==> config.mk <==
export PLATFORM = ihp-sg13g2
export DESIGN_NAME = csa_pipe
export DESIGN_NICKNAME = d
export VERILOG_FILES = /design/src/rtl/csa_pkg.sv /design/src/rtl/csa_merge_level.sv /design/src/rtl/csa_pipe.sv
export SDC_FILE = /design/constraint.sdc
export NUM_CORES = 1
export LEC_CHECK = 0
export ABC_AREA = 0
export BUFFER_PORTS_ARGS = -buffer_cell sg13g2_buf_2
export CORE_MARGIN = 20
export CORE_UTILIZATION = 39
export CTS_BUF_LIST = sg13g2_buf_2
export DETAILED_ROUTE_END_ITERATION = 8
export PLACE_DENSITY_LB_ADDON = 0.12
export SYNTH_ARGS = -nofsm -noshare
export SYNTH_HDL_FRONTEND = slang
export SYNTH_SLANG_ARGS = --single-unit
==> constraint.sdc <==
create_clock -name clk -period 2.1 [get_ports clk]
set_input_delay 0.105 -clock clk [delete_from_list [all_inputs] [get_ports clk]]
set_output_delay 0.105 -clock clk [all_outputs]
set_load 0.02 [all_outputs]
==> src/rtl/csa_pkg.sv <==
// Shared definitions for the pipelined conditional-sum adder/subtractor.
package csa_pkg;

    // Ceiling log2 for elaboration-time sizing (number of merge levels).
    function automatic int clog2(input int value);
        int result;
        result = 0;
        for (int i = 0; i < 31; i++) begin
            if ((1 << i) < value) begin
                result = i + 1;
            end
        end
        return result;
    endfunction

    // Per-beat sideband that travels with the data through every stage.
    // cin drives the final carry-in select; a_msb/be_msb feed the overflow flag.
    typedef struct packed {
        logic valid;
        logic cin;
        logic a_msb;
        logic be_msb;
    } side_t;

endpackage

==> src/rtl/csa_merge_level.sv <==
// One conditional-sum merge level: pairs of 2^(LEVEL-1)-bit blocks are fused
// into 2^LEVEL-bit blocks, each still holding both carry-in hypotheses, then
// registered behind the pipeline-wide enable.
module csa_merge_level
    import csa_pkg::*;
#(
    parameter int WIDTH = 16,
    parameter int LEVEL = 1
) (
    input  logic                              clk,
    input  logic                              rst,
    input  logic                              en,
    input  logic [WIDTH-1:0]                  sum0,
    input  logic [WIDTH-1:0]                  sum1,
    input  logic [(WIDTH >> (LEVEL - 1))-1:0] carry0,
    input  logic [(WIDTH >> (LEVEL - 1))-1:0] carry1,
    input  side_t                             side,
    output logic [WIDTH-1:0]                  sum0_q,
    output logic [WIDTH-1:0]                  sum1_q,
    output logic [(WIDTH >> LEVEL)-1:0]       carry0_q,
    output logic [(WIDTH >> LEVEL)-1:0]       carry1_q,
    output side_t                             side_q
);

    localparam int HALF = 1 << (LEVEL - 1);
    localparam int NB   = WIDTH >> LEVEL;

    logic [WIDTH-1:0] sum0_m;
    logic [WIDTH-1:0] sum1_m;
    logic [NB-1:0]    carry0_m;
    logic [NB-1:0]    carry1_m;

    // Lower half passes through; the upper half's hypothesis is chosen by the
    // lower half's carry-out under the same block carry-in assumption.
    always_comb begin
        sum0_m   = sum0;
        sum1_m   = sum1;
        carry0_m = '0;
        carry1_m = '0;
        for (int j = 0; j < NB; j++) begin
            sum0_m[(2*j+1)*HALF +: HALF] = carry0[2*j] ? sum1[(2*j+1)*HALF +: HALF]
                                                       : sum0[(2*j+1)*HALF +: HALF];
            sum1_m[(2*j+1)*HALF +: HALF] = carry1[2*j] ? sum1[(2*j+1)*HALF +: HALF]
                                                       : sum0[(2*j+1)*HALF +: HALF];
            carry0_m[j] = carry0[2*j] ? carry1[2*j+1] : carry0[2*j+1];
            carry1_m[j] = carry1[2*j] ? carry1[2*j+1] : carry0[2*j+1];
        end
    end

    // Stage register: cleared by reset, frozen whenever the pipeline stalls.
    always_ff @(posedge clk) begin
        if (rst) begin
            sum0_q   <= '0;
            sum1_q   <= '0;
            carry0_q <= '0;
            carry1_q <= '0;
            side_q   <= '0;
        end else if (en) begin
            sum0_q   <= sum0_m;
            sum1_q   <= sum1_m;
            carry0_q <= carry0_m;
            carry1_q <= carry1_m;
            side_q   <= side;
        end
    end

endmodule

==> src/rtl/csa_pipe.sv <==
// Pipelined conditional-sum adder/subtractor with a valid/ready stream.
// Handshake: a beat moves when valid && ready on a rising edge; the producer
// keeps valid and data stable until it moves. in_ready = !out_valid ||
// out_ready, and that single signal enables every stage, so bubbles are not
// squeezed out. Latency is LEVELS+1 cycles (cell stage plus LEVELS merges).
module csa_pipe
    import csa_pkg::*;
#(
    parameter int WIDTH = 16
) (
    input  logic             clk,
    input  logic             rst,
    input  logic             in_valid,
    output logic             in_ready,
    input  logic [WIDTH-1:0] a,
    input  logic [WIDTH-1:0] b,
    input  logic             cin,
    input  logic             sub,
    output logic             out_valid,
    input  logic             out_ready,
    output logic [WIDTH-1:0] s,
    output logic             cout,
    output logic             ovf
);

    localparam int LEVELS = clog2(WIDTH);
    // Carries of all levels are packed back to back: level g holds WIDTH>>g
    // bits starting at 2*WIDTH - 2*(WIDTH>>g); 2*WIDTH-1 bits in total.
    localparam int CW = 2 * WIDTH - 1;

    logic                         en;
    logic [WIDTH-1:0]             be;
    logic [WIDTH-1:0]             prop;
    logic [WIDTH-1:0]             c_s0;
    logic [WIDTH-1:0]             c_s1;
    logic [WIDTH-1:0]             c_c0;
    logic [WIDTH-1:0]             c_c1;
    logic [WIDTH-1:0]             cell_s0;
    logic [WIDTH-1:0]             cell_s1;
    logic [WIDTH-1:0]             cell_c0;
    logic [WIDTH-1:0]             cell_c1;
    side_t                        cell_side;
    logic [LEVELS:0][WIDTH-1:0]   sum0_st;
    logic [LEVELS:0][WIDTH-1:0]   sum1_st;
    logic [CW-1:0]                carry0_st;
    logic [CW-1:0]                carry1_st;
    side_t [LEVELS:0]             side_st;
    side_t                        last;

    assign in_ready = !out_valid || out_ready;
    assign en       = in_ready;

    // Cell stage: per-bit sum/carry for both carry-in hypotheses; bit 0 is
    // resolved against cin right away so block 0 never needs a late select.
    always_comb begin
        be      = sub ? ~b : b;
        prop    = a ^ be;
        c_s0    = prop;
        c_s1    = ~prop;
        c_c0    = a & be;
        c_c1    = a | be;
        c_s0[0] = prop[0] ^ cin;
        c_s1[0] = prop[0] ^ cin;
        c_c0[0] = (a[0] & be[0]) | (prop[0] & cin);
        c_c1[0] = (a[0] & be[0]) | (prop[0] & cin);
    end

    // Cell stage register, captures a beat (or a bubble) whenever enabled.
    always_ff @(posedge clk) begin
        if (rst) begin
            cell_s0   <= '0;
            cell_s1   <= '0;
            cell_c0   <= '0;
            cell_c1   <= '0;
            cell_side <= '0;
        end else if (en) begin
            cell_s0   <= c_s0;
            cell_s1   <= c_s1;
            cell_c0   <= c_c0;
            cell_c1   <= c_c1;
            cell_side <= '{valid: in_valid, cin: cin, a_msb: a[WIDTH-1], be_msb: be[WIDTH-1]};
        end
    end

    assign sum0_st[0]            = cell_s0;
    assign sum1_st[0]            = cell_s1;
    assign carry0_st[WIDTH-1:0]  = cell_c0;
    assign carry1_st[WIDTH-1:0]  = cell_c1;
    assign side_st[0]            = cell_side;

    for (genvar g = 1; g <= LEVELS; g++) begin : g_level
        localparam int NB_IN   = WIDTH >> (g - 1);
        localparam int NB_OUT  = WIDTH >> g;
        localparam int OFF_IN  = 2 * WIDTH - 2 * NB_IN;
        localparam int OFF_OUT = 2 * WIDTH - 2 * NB_OUT;

        csa_merge_level #(
            .WIDTH (WIDTH),
            .LEVEL (g)
        ) u_merge (
            .clk      (clk),
            .rst      (rst),
            .en       (en),
            .sum0     (sum0_st[g-1]),
            .sum1     (sum1_st[g-1]),
            .carry0   (carry0_st[OFF_IN +: NB_IN]),
            .carry1   (carry1_st[OFF_IN +: NB_IN]),
            .side     (side_st[g-1]),
            .sum0_q   (sum0_st[g]),
            .sum1_q   (sum1_st[g]),
            .carry0_q (carry0_st[OFF_OUT +: NB_OUT]),
            .carry1_q (carry1_st[OFF_OUT +: NB_OUT]),
            .side_q   (side_st[g])
        );
    end

    assign last      = side_st[LEVELS];
    assign out_valid = last.valid;
    // Final carry-in select; both hypotheses agree because bit 0 was resolved
    // in the cell, but the select keeps the classic structure intact.
    assign s         = last.cin ? sum1_st[LEVELS] : sum0_st[LEVELS];
    assign cout      = last.cin ? carry1_st[CW-1] : carry0_st[CW-1];
    assign ovf       = (last.a_msb == last.be_msb) && (s[WIDTH-1] != last.a_msb);

endmodule

Word-level counts from Yosys, hierarchy flattened:

Cells that the tools add are included.

* flip-flop bits (word level): 242
* output and inout bits: 20
* bits of input ports: 38

* multiplexer cells: 63
* equal/unequal tests: 2
* bitwise logic cells: 9
* reductions and logical operators: 3

Operators with widths (count)
* 1-bit two-way mux: 47
* 16-bit two-way mux: 2
* 16-bit inverter: 2
* 16-bit bitwise AND: 1
* 2-bit two-way mux: 8
* 4-bit two-way mux: 4
* 8-bit two-way mux: 2
* 16-bit OR: 1
* 16-bit bitwise XOR: 1
* 1-bit bitwise AND: 2
* 1-bit equality test: 1
* 1-bit logical AND: 1
* 1-bit zero test: 1
* 1-bit logical OR: 1
* 1-bit != test: 1
* 1-bit OR: 1
* 1-bit bitwise XOR: 1

Depth between registers and ports, before layout:

Gate-level depths: netlist of the first run.

* depth after elaboration: 5
* mapped depth: 7
* depth with buffers taken out: 4

Hierarchy:

A second synthesis of the first run with hierarchy kept.

* cell total of the unflattened synthesis: 1194
* area, all modules: 21754.7 um2

Modules (own cells, without submodules)
* csa_pipe: seq. area each 3233.3 um2, instances 1, area an instance 6098.2 um2, cells an instance 333
* csa_merge_level (g_level[1].u_merge): seq. area each 2547.4 um2, instances 1, area an instance 4530.6 um2, cells an instance 259
* csa_merge_level (g_level[2].u_merge): seq. area each 2155.5 um2, instances 1, area an instance 4046.1 um2, cells an instance 216
* csa_merge_level (g_level[3].u_merge): seq. area each 1959.6 um2, instances 1, area an instance 3686.9 um2, cells an instance 199
* csa_merge_level (g_level[4].u_merge): seq. area each 1861.6 um2, instances 1, area an instance 3392.9 um2, cells an instance 187

Worst setup path after synthesis of the first run:

OpenSTA, ideal clock, no wires.

* kind: flip-flop to flip-flop
* start point: register g_level[4].u_merge.side_q[3] (netlist name)
* end point: register cell_s0[15]
* path slack: 1213 ps
* arrival: 760 ps
* buffers on the path: 3
* stages on the path, launching flop included: 7
* required time: 1973 ps
* library setup time: 127 ps
* path through: dfrbpq_1 > nor2b_2 > buf_8 > buf_8 > buf_2 > nand3_1 > o21ai_1

* word-level cells in the longest chain between the ends: 2

Ends and longest elaborated chain
* start: declaration: RTL line csa_merge_level.sv:22 `output side_t side_q`
* start signal: assignment: RTL line csa_merge_level.sv:63 `side_q <= side;`
* 1-bit zero test: RTL line csa_pipe.sv:50 `assign in_ready = !out_valid || out_ready;`
* 1-bit logical OR: RTL line csa_pipe.sv:50
* end signal: assignment: RTL line csa_pipe.sv:77 `cell_s0 <= c_s0;`
* end: declaration: RTL line csa_pipe.sv:38 `logic [WIDTH-1:0] cell_s0;`

Every way passes these cells.
A chain may end at the register's enable or synchronous reset.

Worst setup path in the final report of the first run:

* start point: register g_level[4].u_merge.side_q[3] (netlist name)
* end point: register cell_c0[0]

* word-level cells in the longest chain between the ends: 2

Ends and longest elaborated chain
* 1-bit zero test: RTL line csa_pipe.sv:50
* 1-bit logical OR: RTL line csa_pipe.sv:50
* end signal: assignment: RTL line csa_pipe.sv:73 `cell_c0 <= '0;`
* end signal: assignment: RTL line csa_pipe.sv:79 `cell_c0 <= c_c0;`
* end: declaration: RTL line csa_pipe.sv:40 `logic [WIDTH-1:0] cell_c0;`

Every way passes these cells.

==> flow_metrics.env, run 1 <==
export IMPL_yosys_top_cells_area="dfrbpq_1 56%, mux2_1 7.8%, nor2_1 7.0%, nand2_1 5.8%, nor3_1 5.5%"
export IMPL_arrival_ps=2240
export IMPL_drtIter0Drc=211
export IMPL_clkLatencyLatePin_ps=450
export IMPL_port_buffers=57
export IMPL_critPathKind="reg2reg"
export IMPL_crit_top_cell="buf_1"
export IMPL_crit_slowest_cell="dlygate4sd3_1"
export IMPL_reg2reg_from="g_level[4].u_merge.side_q[3]$_SDFFE_PP0P_"
export IMPL_ctsHtreeMaxLevel=3
export IMPL_fin_cells=1400
export IMPL_comb_power_share_pct=7.1
export IMPL_die_h_um=252
export IMPL_ys_ff_latch=201
export IMPL_ios=58
export IMPL_final_nets=1415
export IMPL_clock_skew_ps=33.1
export IMPL_hold_viol=0
export IMPL_maxSlewViolCount=0
export IMPL_grt_overflow=0
export IMPL_place_hpwl_um=21800
export IMPL_r2r_setup_slack_ps=200
export IMPL_netlist_area_um2=17500
export IMPL_status="completed"
export IMPL_antenna_found_initial=0
export IMPL_synthFlopType="dfrbpq_1"
export IMPL_cts_sinks=201
export IMPL_p_sw_mw=1.32
export IMPL_syn_avg_cell_area_um2=17.9
export IMPL_ys_types=24
export IMPL_grt_pass1_wl_um=48100
export IMPL_dieWidth_um=252
export IMPL_seq_area_um2=9850
export IMPL_cts_tree="built"
export IMPL_cts_resized=0
export IMPL_tns_ps=0
export IMPL_p_clk_share_pct=20.9
export IMPL_grt_max_degree=9
export IMPL_p_sw_share_pct=17.3
export IMPL_hold_start="b[4]"
export IMPL_r2r_end="cell_c0[0]$_SDFFE_PP0P_"
export IMPL_avgRoutedWirePerCell_um=21.2
export IMPL_vias=7242
export IMPL_vias_per_cell=5.17
export IMPL_hold_depth=4
export IMPL_drtPass1Iterations=4
export IMPL_ir_drop_uv=3000
export IMPL_postPlaceCellArea_um2=19400
export IMPL_path_clk_slew_ps=50
export IMPL_nWellTaps=0
export IMPL_slew_headroom_pct=88.6
export IMPL_p_leak_nw=1520
export IMPL_grt_pass1_vias=8055
export IMPL_p_seq_share_pct=72.1
export IMPL_rows=55
export IMPL_drv_cap=0
export IMPL_cp_end_kind="flop"
export IMPL_syn_to_final_growth_pct=19.3
export IMPL_path_cells="nor2b_2, buf_8, buf_1, buf_1, buf_1, a21oi_1, dlygate4sd3_1, a21oi_1, dlygate4sd3_1"
export IMPL_yosysTopAreaCell="dfrbpq_1"
export IMPL_fill_cells=2625
export IMPL_drtAntennaViolNets=0
export IMPL_crit_required_ps=2440
export IMPL_wirelength_um=29700
export IMPL_internal_power_mw=6.32
export IMPL_cts_buffers_inserted=60
export IMPL_synth_common_cells="201 x dfrbpq_1, 168 x nor2_1, 139 x nand2_1"
export IMPL_max_freq_mhz=525
export IMPL_final_area_um2=20900
export IMPL_dp_cells=1265
export IMPL_yosys_warnings=1
export IMPL_dieArea_um2=63400
export IMPL_gp_congestion=0.503
export IMPL_max_stage_delay_ps=380
export IMPL_synth_top_area_share_pct=56.3
export IMPL_fin_crit_ps=1900
export IMPL_power_density_nw_per_um2=366
export IMPL_yosysMostFrequentCell="dfrbpq_1"
export IMPL_yosysSeqAreaShare_pct=56.3
export IMPL_cts_root_buffer="buf_2"
export IMPL_grt_usage_pct=6.31
export IMPL_start_util_pct=39.8
export IMPL_path_max_fanout=8
export IMPL_finalSetupViolations=0
export IMPL_synthCells=978
export IMPL_tightest_slew_ps=285
export IMPL_hold_ws_ps=41.9
export IMPL_drc=0
export IMPL_multi_input_area_um2=6740
export IMPL_drv_fanout=0
export IMPL_period_share_pct=90.6
export IMPL_start_kind="flop"
export IMPL_rsz0062_at_grt="false"
export IMPL_drive_gt1_share_pct=9.44
export IMPL_min_to="cell_c0[4]$_SDFFE_PP0P_"
export IMPL_coreArea_um2=43900
export IMPL_r2r_cells=9
export IMPL_cts_buffer_depth=3
export IMPL_hold_path_class="in2reg"
[cell type report]
class,count,share of cell area [%]
clock inverters,19,0.521
multi-input cells,700,32.3
repair buffers,210,10.0
inverters,3,0.148
flip-flops and latches,201,47.2
diodes,1,0.0261
clock buffers,65,2.82
tie cells,201,6.99
[power groups by stage]
stage	clock network, mW	logic [mW]	registers (mW)
after floorplan	0	0.358	5.56
after global placement	0	0.470	5.59
after detailed placement	0	0.474	5.59
after CTS	1.63	0.536	5.51
after global routing	1.82	0.611	5.52
final	1.59	0.539	5.51
[state kept, by name (all words and copies together) (netlist names)]
signal and cells:
g_level.u_merge.side_q 12, g_level.u_merge.sum0_q 34, cell_s1 15, g_level.u_merge.carry0_q 11, cell_side 3, cell_c1 15, g_level.u_merge.sum1_q 64, cell_c0 16
cell_s0 16, g_level.u_merge.carry1_q 15
[critical path, delay by kind of cell, from the launching register on]
family,cells,cell delay [ps]
AND/OR/NAND/NOR,1,130
flip-flops,1,190
buffers and inverters,6,1350
AO/OA/AOI/OAI,2,120
[timing repair]
action	4_1_cts	5_1_grt
hold buffers	44	5
setup endpoints to repair	0	1
endpoints found under the hold margin	66	8
setup buffers	0	1
[layer usage]
| layer | wire length (um) | vias to the layer above | GRT usage (%) |
|---|---|---|---|
| Metal5 | 0 | - | 0 |
| Metal4 | 136 | 0 | 0 |
| Metal1 | - | 4036 | - |
| Metal2 | 15000 | 3181 | 14.1 |
| Metal3 | 14600 | 25 | 11.3 |
[how the worst max path moves through the flow]
stage | from | to | slack (ps) | depth (start not counted)
CTS | g_level[4].u_merge.side_q[3]$_SDFFE_PP0P_ | cell_c0[0]$_SDFFE_PP0P_ | 10 | 9
finish | g_level[4].u_merge.side_q[3]$_SDFFE_PP0P_ | cell_c0[0]$_SDFFE_PP0P_ | 200 | 9
detailed placement | g_level[4].u_merge.side_q[3]$_SDFFE_PP0P_ | cell_c0[4]$_SDFFE_PP0P_ | 560 | 7
global route | g_level[4].u_merge.side_q[3]$_SDFFE_PP0P_ | cell_c0[0]$_SDFFE_PP0P_ | 70 | 9
global placement | g_level[4].u_merge.side_q[3]$_SDFFE_PP0P_ | cell_s0[5]$_SDFFE_PP0P_ | 620 | 7
floorplan | g_level[4].u_merge.side_q[3]$_SDFFE_PP0P_ | cell_s0[15]$_SDFFE_PP0P_ | 1210 | 6
[logic make-up after synthesis]
group / synth area share [%]
AND/OR/NAND/NOR: 20.1
flip-flops: 56.3
AO/OA/AOI/OAI: 6.69
buffers and inverters: 5.11
multiplexers: 7.78
XOR/XNOR: 3.98
other: 0.0415
[metrics by stage]
step	utilization, %	worst slack (ps)	total power, mW
after floorplan	-	1210	5.91
after global placement	44.1	616	6.06
after detailed placement	44.1	558	6.06
after CTS	47.3	14.8	7.68
after global routing	47.5	68.1	7.95
final	47.5	197	7.64
[layout by cell type (no fill, tap or decap)]
cell,instances
mux2_1,75
inv_1,17
nor2b_2,1
buf_2,124
dlygate4sd3_1,49
buf_8,1
xor2_1,30
inv_8,1
nor3_1,106
xnor2_1,18
antennanp,1
o21ai_1,33
nand2b_1,1
nand3b_1,1
dfrbpq_1,201
nand2_2,1
nor2_1,168
or2_1,1
nand3_1,30
nand2_1,139
buf_1,101
tiehi,201
inv_2,4
a21oi_1,96
No activity file was read; power rests on OpenSTA's default activity.
==> run 2: changes to the inputs <==
Settings changed: BUFFER_PORTS_ARGS -buffer_cell sg13g2_buf_2 to -buffer_cell sg13g2_buf_1.
==> run 2 against run 1 <==
Register-to-register slack about the same. Highest routed layer is now Metal5. Hold slack worse by 17 ps. Critical path type unchanged. Cell count up 0.21%. Total power about the same. Die area unchanged. Clock power about the same. Largest power group unchanged.
==> flow_metrics.env, run 2 (synthesis gave the netlist of run 1 again) <==
export IMPL_grt_pass1_wl_um=46800
export IMPL_largest_reg_flops=64
export IMPL_vias_per_cell=5.06
export IMPL_nWellTaps=0
export IMPL_path_cells="nor2b_2, buf_1, buf_1, a21oi_1, dlygate4sd3_1, a21oi_1, dlygate4sd3_1"
export IMPL_dieArea_um2=63400
export IMPL_drc=0
export IMPL_p_sw_mw=1.33
export IMPL_hold_path_class="in2reg"
export IMPL_syn_to_final_growth_pct=18.7
export IMPL_drtPass1Iterations=4
export IMPL_ios=58
export IMPL_rows=55
export IMPL_cts_buffer_depth=3
export IMPL_path_clk_slew_ps=60
export IMPL_cts_resized=0
export IMPL_p_leak_nw=1510
export IMPL_ir_drop_uv=4550
export IMPL_place_hpwl_um=21900
export IMPL_wirelength_um=29400
export IMPL_avgRoutedWirePerCell_um=21.0
export IMPL_cp_end_kind="flop"
export IMPL_final_area_um2=20800
export IMPL_antenna_found_initial=1
export IMPL_grt_max_degree=9
export IMPL_fin_crit_ps=1900
export IMPL_max_stage_delay_ps=390
export IMPL_drtAntennaViolNets=0
export IMPL_ctsHtreeMaxLevel=3
export IMPL_p_seq_share_pct=72.0
export IMPL_drv_fanout=0
export IMPL_cts_root_buffer="buf_2"
export IMPL_port_buffers=57
export IMPL_rsz0062_at_grt="false"
export IMPL_antenna_cells=0
export IMPL_largest_register="g_level.u_merge.sum1_q"
export IMPL_power_density_nw_per_um2=368
export IMPL_clkLatencyLatePin_ps=450
export IMPL_period_share_pct=90.3
export IMPL_drtIter0Drc=207
export IMPL_p_sw_share_pct=17.4
export IMPL_die_h_um=252
export IMPL_start_kind="flop"
export IMPL_crit_required_ps=2430
export IMPL_clock_skew_ps=19.9
export IMPL_max_freq_mhz=527
export IMPL_path_max_fanout=8
export IMPL_critPathKind="reg2reg"
export IMPL_final_nets=1414
export IMPL_coreArea_um2=43900
export IMPL_cts_tree="built"
export IMPL_comb_power_share_pct=6.9
export IMPL_dieWidth_um=252
export IMPL_slew_headroom_pct=89.5
export IMPL_top_regs="g_level.u_merge.sum1_q (64), g_level.u_merge.sum0_q (34)"
export IMPL_maxSlewViolCount=0
export IMPL_cts_buffers_inserted=59
export IMPL_cts_sinks=201
export IMPL_grt_overflow=0
export IMPL_drv_cap=0
export IMPL_arrival_ps=2220
export IMPL_postPlaceCellArea_um2=19300
export IMPL_tightest_slew_ps=263
export IMPL_tns_ps=0
export IMPL_gp_congestion=0.498
export IMPL_start_util_pct=39.8
export IMPL_cts_setup_buffers=0
export IMPL_grt_pass1_vias=7790
export IMPL_p_clk_share_pct=21.1
export IMPL_hold_viol=0
export IMPL_finalSetupViolations=0
export IMPL_drive_gt1_share_pct=5.42
export IMPL_crit_slowest_cell="dlygate4sd3_1"
export IMPL_status="completed"
export IMPL_grt_usage_pct=6.18
export IMPL_internal_power_mw=6.31
export IMPL_post_route_util_pct=47.3
export IMPL_vias=7099
export IMPL_final_cell_mix="201 x dfrbpq_1, 201 x tiehi, 168 x nor2_1, 157 x buf_1, 139 x nand2_1"
-- run 2: routing by layer --
metal	GRT usage, %	up-vias	wire length (um)
Metal4	0	2	202
Metal5	0	-	16
Metal1	-	4045	-
Metal2	13.9	3033	14900
Metal3	11.1	19	14300
-- run 2: worst max-delay path, delay by kind of cell (launching register included) --
kind	cells	cell delay [ps]
flops	1	190
compound gates	2	130
buf+inv	4	1210
simple gates	1	240
-- run 2: repair_timing --
item / 4_1_cts / 5_1_grt
hold endpoints to repair: 66 / 10
hold buffers: 41 / 7
setup endpoints to repair: 0 / 0
-- run 2: power by group through the flow --
stage	Sequential, mW	Clock (mW)	Combinational [mW]
5_1_grt	5.51	1.83	0.597
4_1_cts	5.51	1.65	0.519
6_report	5.51	1.61	0.526
3_3_place_gp	5.59	0	0.461
3_5_place_dp	5.59	0	0.463
2_1_floorplan	5.56	0	0.358
-- run 2: path summary, 6_finish.rpt --
| check | startpoint | end | slack [ps] | depth (start not counted) |
|---|---|---|---|---|
| max | g_level[4].u_merge.side_q[3]$_SDFFE_PP0P_ | cell_c0[0]$_SDFFE_PP0P_ | 200 | 7 |
| min | b[13] | cell_c1[13]$_SDFFE_PP0P_ | 20 | 4 |
| max reg2reg | g_level[4].u_merge.side_q[3]$_SDFFE_PP0P_ | cell_c0[0]$_SDFFE_PP0P_ | 200 | 7 |
| min reg2reg | cell_s0[8]$_SDFFE_PP0P_ | cell_s0[8]$_SDFFE_PP0P_ | 290 | 2 |
-- run 2: final cells by class --
type	instances	area, um2
fill	2662	23100
sequential	201	9850
multi-input combinational	700	6740
timing repair buffer	210	1970
tie	201	1460
clock buffer	65	590
clock inverter	23	129
inverter	3	30.8
-- run 2: through the flow --
stage / total power [mW] / cells / hold WS (ps) / setup slack (ps)
5_1_grt: 7.94 / 1403 / 17.1 / 58.6
3_3_place_gp: 6.05 / 1267 / 277 / 790
6_report: 7.65 / 1403 / 24.6 / 203
2_1_floorplan: 5.91 / 1178 / 215 / 1210
3_5_place_dp: 6.05 / 1267 / 281 / 713
4_1_cts: 7.67 / 1396 / 0.926 / 186
==> run 3: changes to the inputs <==
Settings changed: CAP_MARGIN set to 30, CORE_UTILIZATION 39 to 46, CTS_BUF_LIST sg13g2_buf_2 to unset.
==> run 3 against run 2 <==
Setup slack improved by 340 ps. Die area decreased by 13%. Largest cell class unchanged. Via count decreased by 2.4%. Sequential share of layout area increased by 0.19 points. Critical path depth shrank 1. Clock power rose by 100%. Sequential power about the same. Critical path type is now reg2out. Core utilization up 9.0 points. Non-clock buffer count is 52 lower. Highest routed layer is now Metal4. Register-to-register slack better by 470 ps. Flip-flop and latch count is the same.
==> flow_metrics.env, run 3 (synthesis gave the netlist of run 1 again) <==
export IMPL_grt_max_degree=9
export IMPL_fin_crit_ps=1560
export IMPL_arrival_ps=1450
export IMPL_antenna_cells=0
export IMPL_cts_setup_buffers=0
export IMPL_grt_usage_pct=6.75
export IMPL_hold_start="a[4]"
export IMPL_seq_area_um2=9850
export IMPL_startpoint="g_level[4].u_merge.side_q[3]$_SDFFE_PP0P_"
export IMPL_dp_cells=1262
export IMPL_clock_skew_ps=6.42
export IMPL_drv_fanout=0
export IMPL_gp_congestion=0.509
export IMPL_hold_path_class="in2reg"
export IMPL_critPathKind="reg2out"
export IMPL_clkLatencyLatePin_ps=300
export IMPL_drive_gt1_share_pct=3.08
export IMPL_top_regs="g_level.u_merge.sum1_q (64), g_level.u_merge.sum0_q (34)"
export IMPL_period_share_pct=74.1
export IMPL_nWellTaps=0
export IMPL_cts_root_buffer="buf_8"
export IMPL_hold_ws_ps=49.1
export IMPL_dieArea_um2=55200
export IMPL_final_nets=1334
export IMPL_hold_depth=3
export IMPL_tightest_slew_ps=255
export IMPL_p_leak_nw=1100
export IMPL_finalSetupViolations=0
export IMPL_grt_pass1_wl_um=45200
export IMPL_max_freq_mhz=643
export IMPL_p_total_mw=9.29
export IMPL_syn_to_final_growth_pct=18.2
export IMPL_reg2reg_from="g_level[4].u_merge.side_q[3]$_SDFFE_PP0P_"
export IMPL_status="completed"
export IMPL_drtAntennaViolNets=0
export IMPL_die_h_um=235
export IMPL_largest_register="g_level.u_merge.sum1_q"
export IMPL_cts_buffers_inserted=31
export IMPL_cts_resized=0
export IMPL_path_max_fanout=8
export IMPL_cts_buffer_depth=3
export IMPL_antenna_found_initial=0
export IMPL_tns_ps=0
export IMPL_layout_setup_ws_ps=544
export IMPL_hold_viol=0
export IMPL_largest_reg_flops=64
export IMPL_grt_overflow=0
export IMPL_post_route_util_pct=56.3
export IMPL_rsz0062_at_grt="false"
export IMPL_avgRoutedWirePerCell_um=21.2
export IMPL_place_ws_ps=659
export IMPL_place_hpwl_um=21100
export IMPL_path_clk_slew_ps=30
export IMPL_final_area_um2=20700
export IMPL_drtIter0Drc=237
export IMPL_multi_input_area_um2=6740
export IMPL_cp_end_kind="output port"
export IMPL_vias_per_cell=5.34
export IMPL_slew_headroom_pct=89.8
export IMPL_postPlaceCellArea_um2=19200
export IMPL_ios=58
export IMPL_fill_cells=2003
export IMPL_crit_required_ps=2000
export IMPL_power_density_nw_per_um2=449
export IMPL_maxSlewViolCount=0
export IMPL_r2r_cells=7
export IMPL_min_to="cell_c0[4]$_SDFFE_PP0P_"
export IMPL_drtPass1Iterations=4
export IMPL_coreArea_um2=36700
export IMPL_drc=0
export IMPL_final_cell_mix="201 x dfrbpq_1, 201 x tiehi, 168 x nor2_1, 155 x buf_1, 139 x nand2_1"
export IMPL_port_buffers=57
export IMPL_rows=50
export IMPL_start_util_pct=47.6
export IMPL_dieWidth_um=235
export IMPL_start_kind="flop"
export IMPL_cts_tree="built"
export IMPL_r2r_end="g_level[2].u_merge.sum0_q[5]$_SDFFE_PP0P_"
export IMPL_wirelength_um=27500
export IMPL_ctsHtreeMaxLevel=2
export IMPL_cts_sinks=201
export IMPL_ir_drop_uv=8150
export IMPL_r2r_setup_slack_ps=670
export IMPL_fin_cells=1298
export IMPL_vias=6927
export IMPL_drv_cap=0
export IMPL_grt_pass1_vias=7626
[run 3: cell types whose count changed in the layout (fill, tap and decap cells not counted)]
cell	change
buf_2	-69
dlygate4sd3_1	-47
buf_16	+29
inv_1	-20
buf_8	+5
buf_1	-2
inv_2	-2
buf_4	+1
[run 3: how the worst max path moves through the flow]
stage                                                     end  slack, ps  cells past startpoint
global route                                         in_ready        390                      6
finish                                               in_ready        540                      6
global placement    g_level[4].u_merge.sum1_q[7]$_SDFFE_PP0P_        720                      7
detailed placement  g_level[2].u_merge.sum0_q[5]$_SDFFE_PP0P_        660                      7
CTS                                                  in_ready        510                      6
floorplan                            cell_s0[15]$_SDFFE_PP0P_       1210                      6
[run 3: worst max-delay path, stage by stage, from the launching register on]
cell,delay (ps)
dfrbpq_1,170
nor2b_2,250
inv_8,80
buf_1,170
buf_1,160
buf_1,170
buf_1,150
[run 3: power breakdown]
group	total, mW	internal, mW	switching (mW)
combinational	0.462	0.206	0.256
clock	3.29	2.17	1.12
sequential	5.54	5.45	0.0944
[run 3: per-layer routing]
metal	wire (um)	vias up	track usage, %
Metal1	-	3873	-
Metal2	13700	3026	15.3
Metal3	13600	28	12.0
Metal4	152	0	0
Metal5	0	-	0
[run 3: repair_timing]
action | in CTS | in global routing
setup endpoints to repair | 0 | 0
hold buffers | 1 | 0
hold endpoints to repair | 1 | 0
[run 3: cell type report]
class                   count  share of cell area, %
tie cells                 201                   7.05
clock inverters             1                 0.0263
multi-input cells         700                   32.6
clock buffers              34                   6.93
flip-flops and latches    201                   47.6
repair buffers            158                   5.63
inverters                   3                  0.149
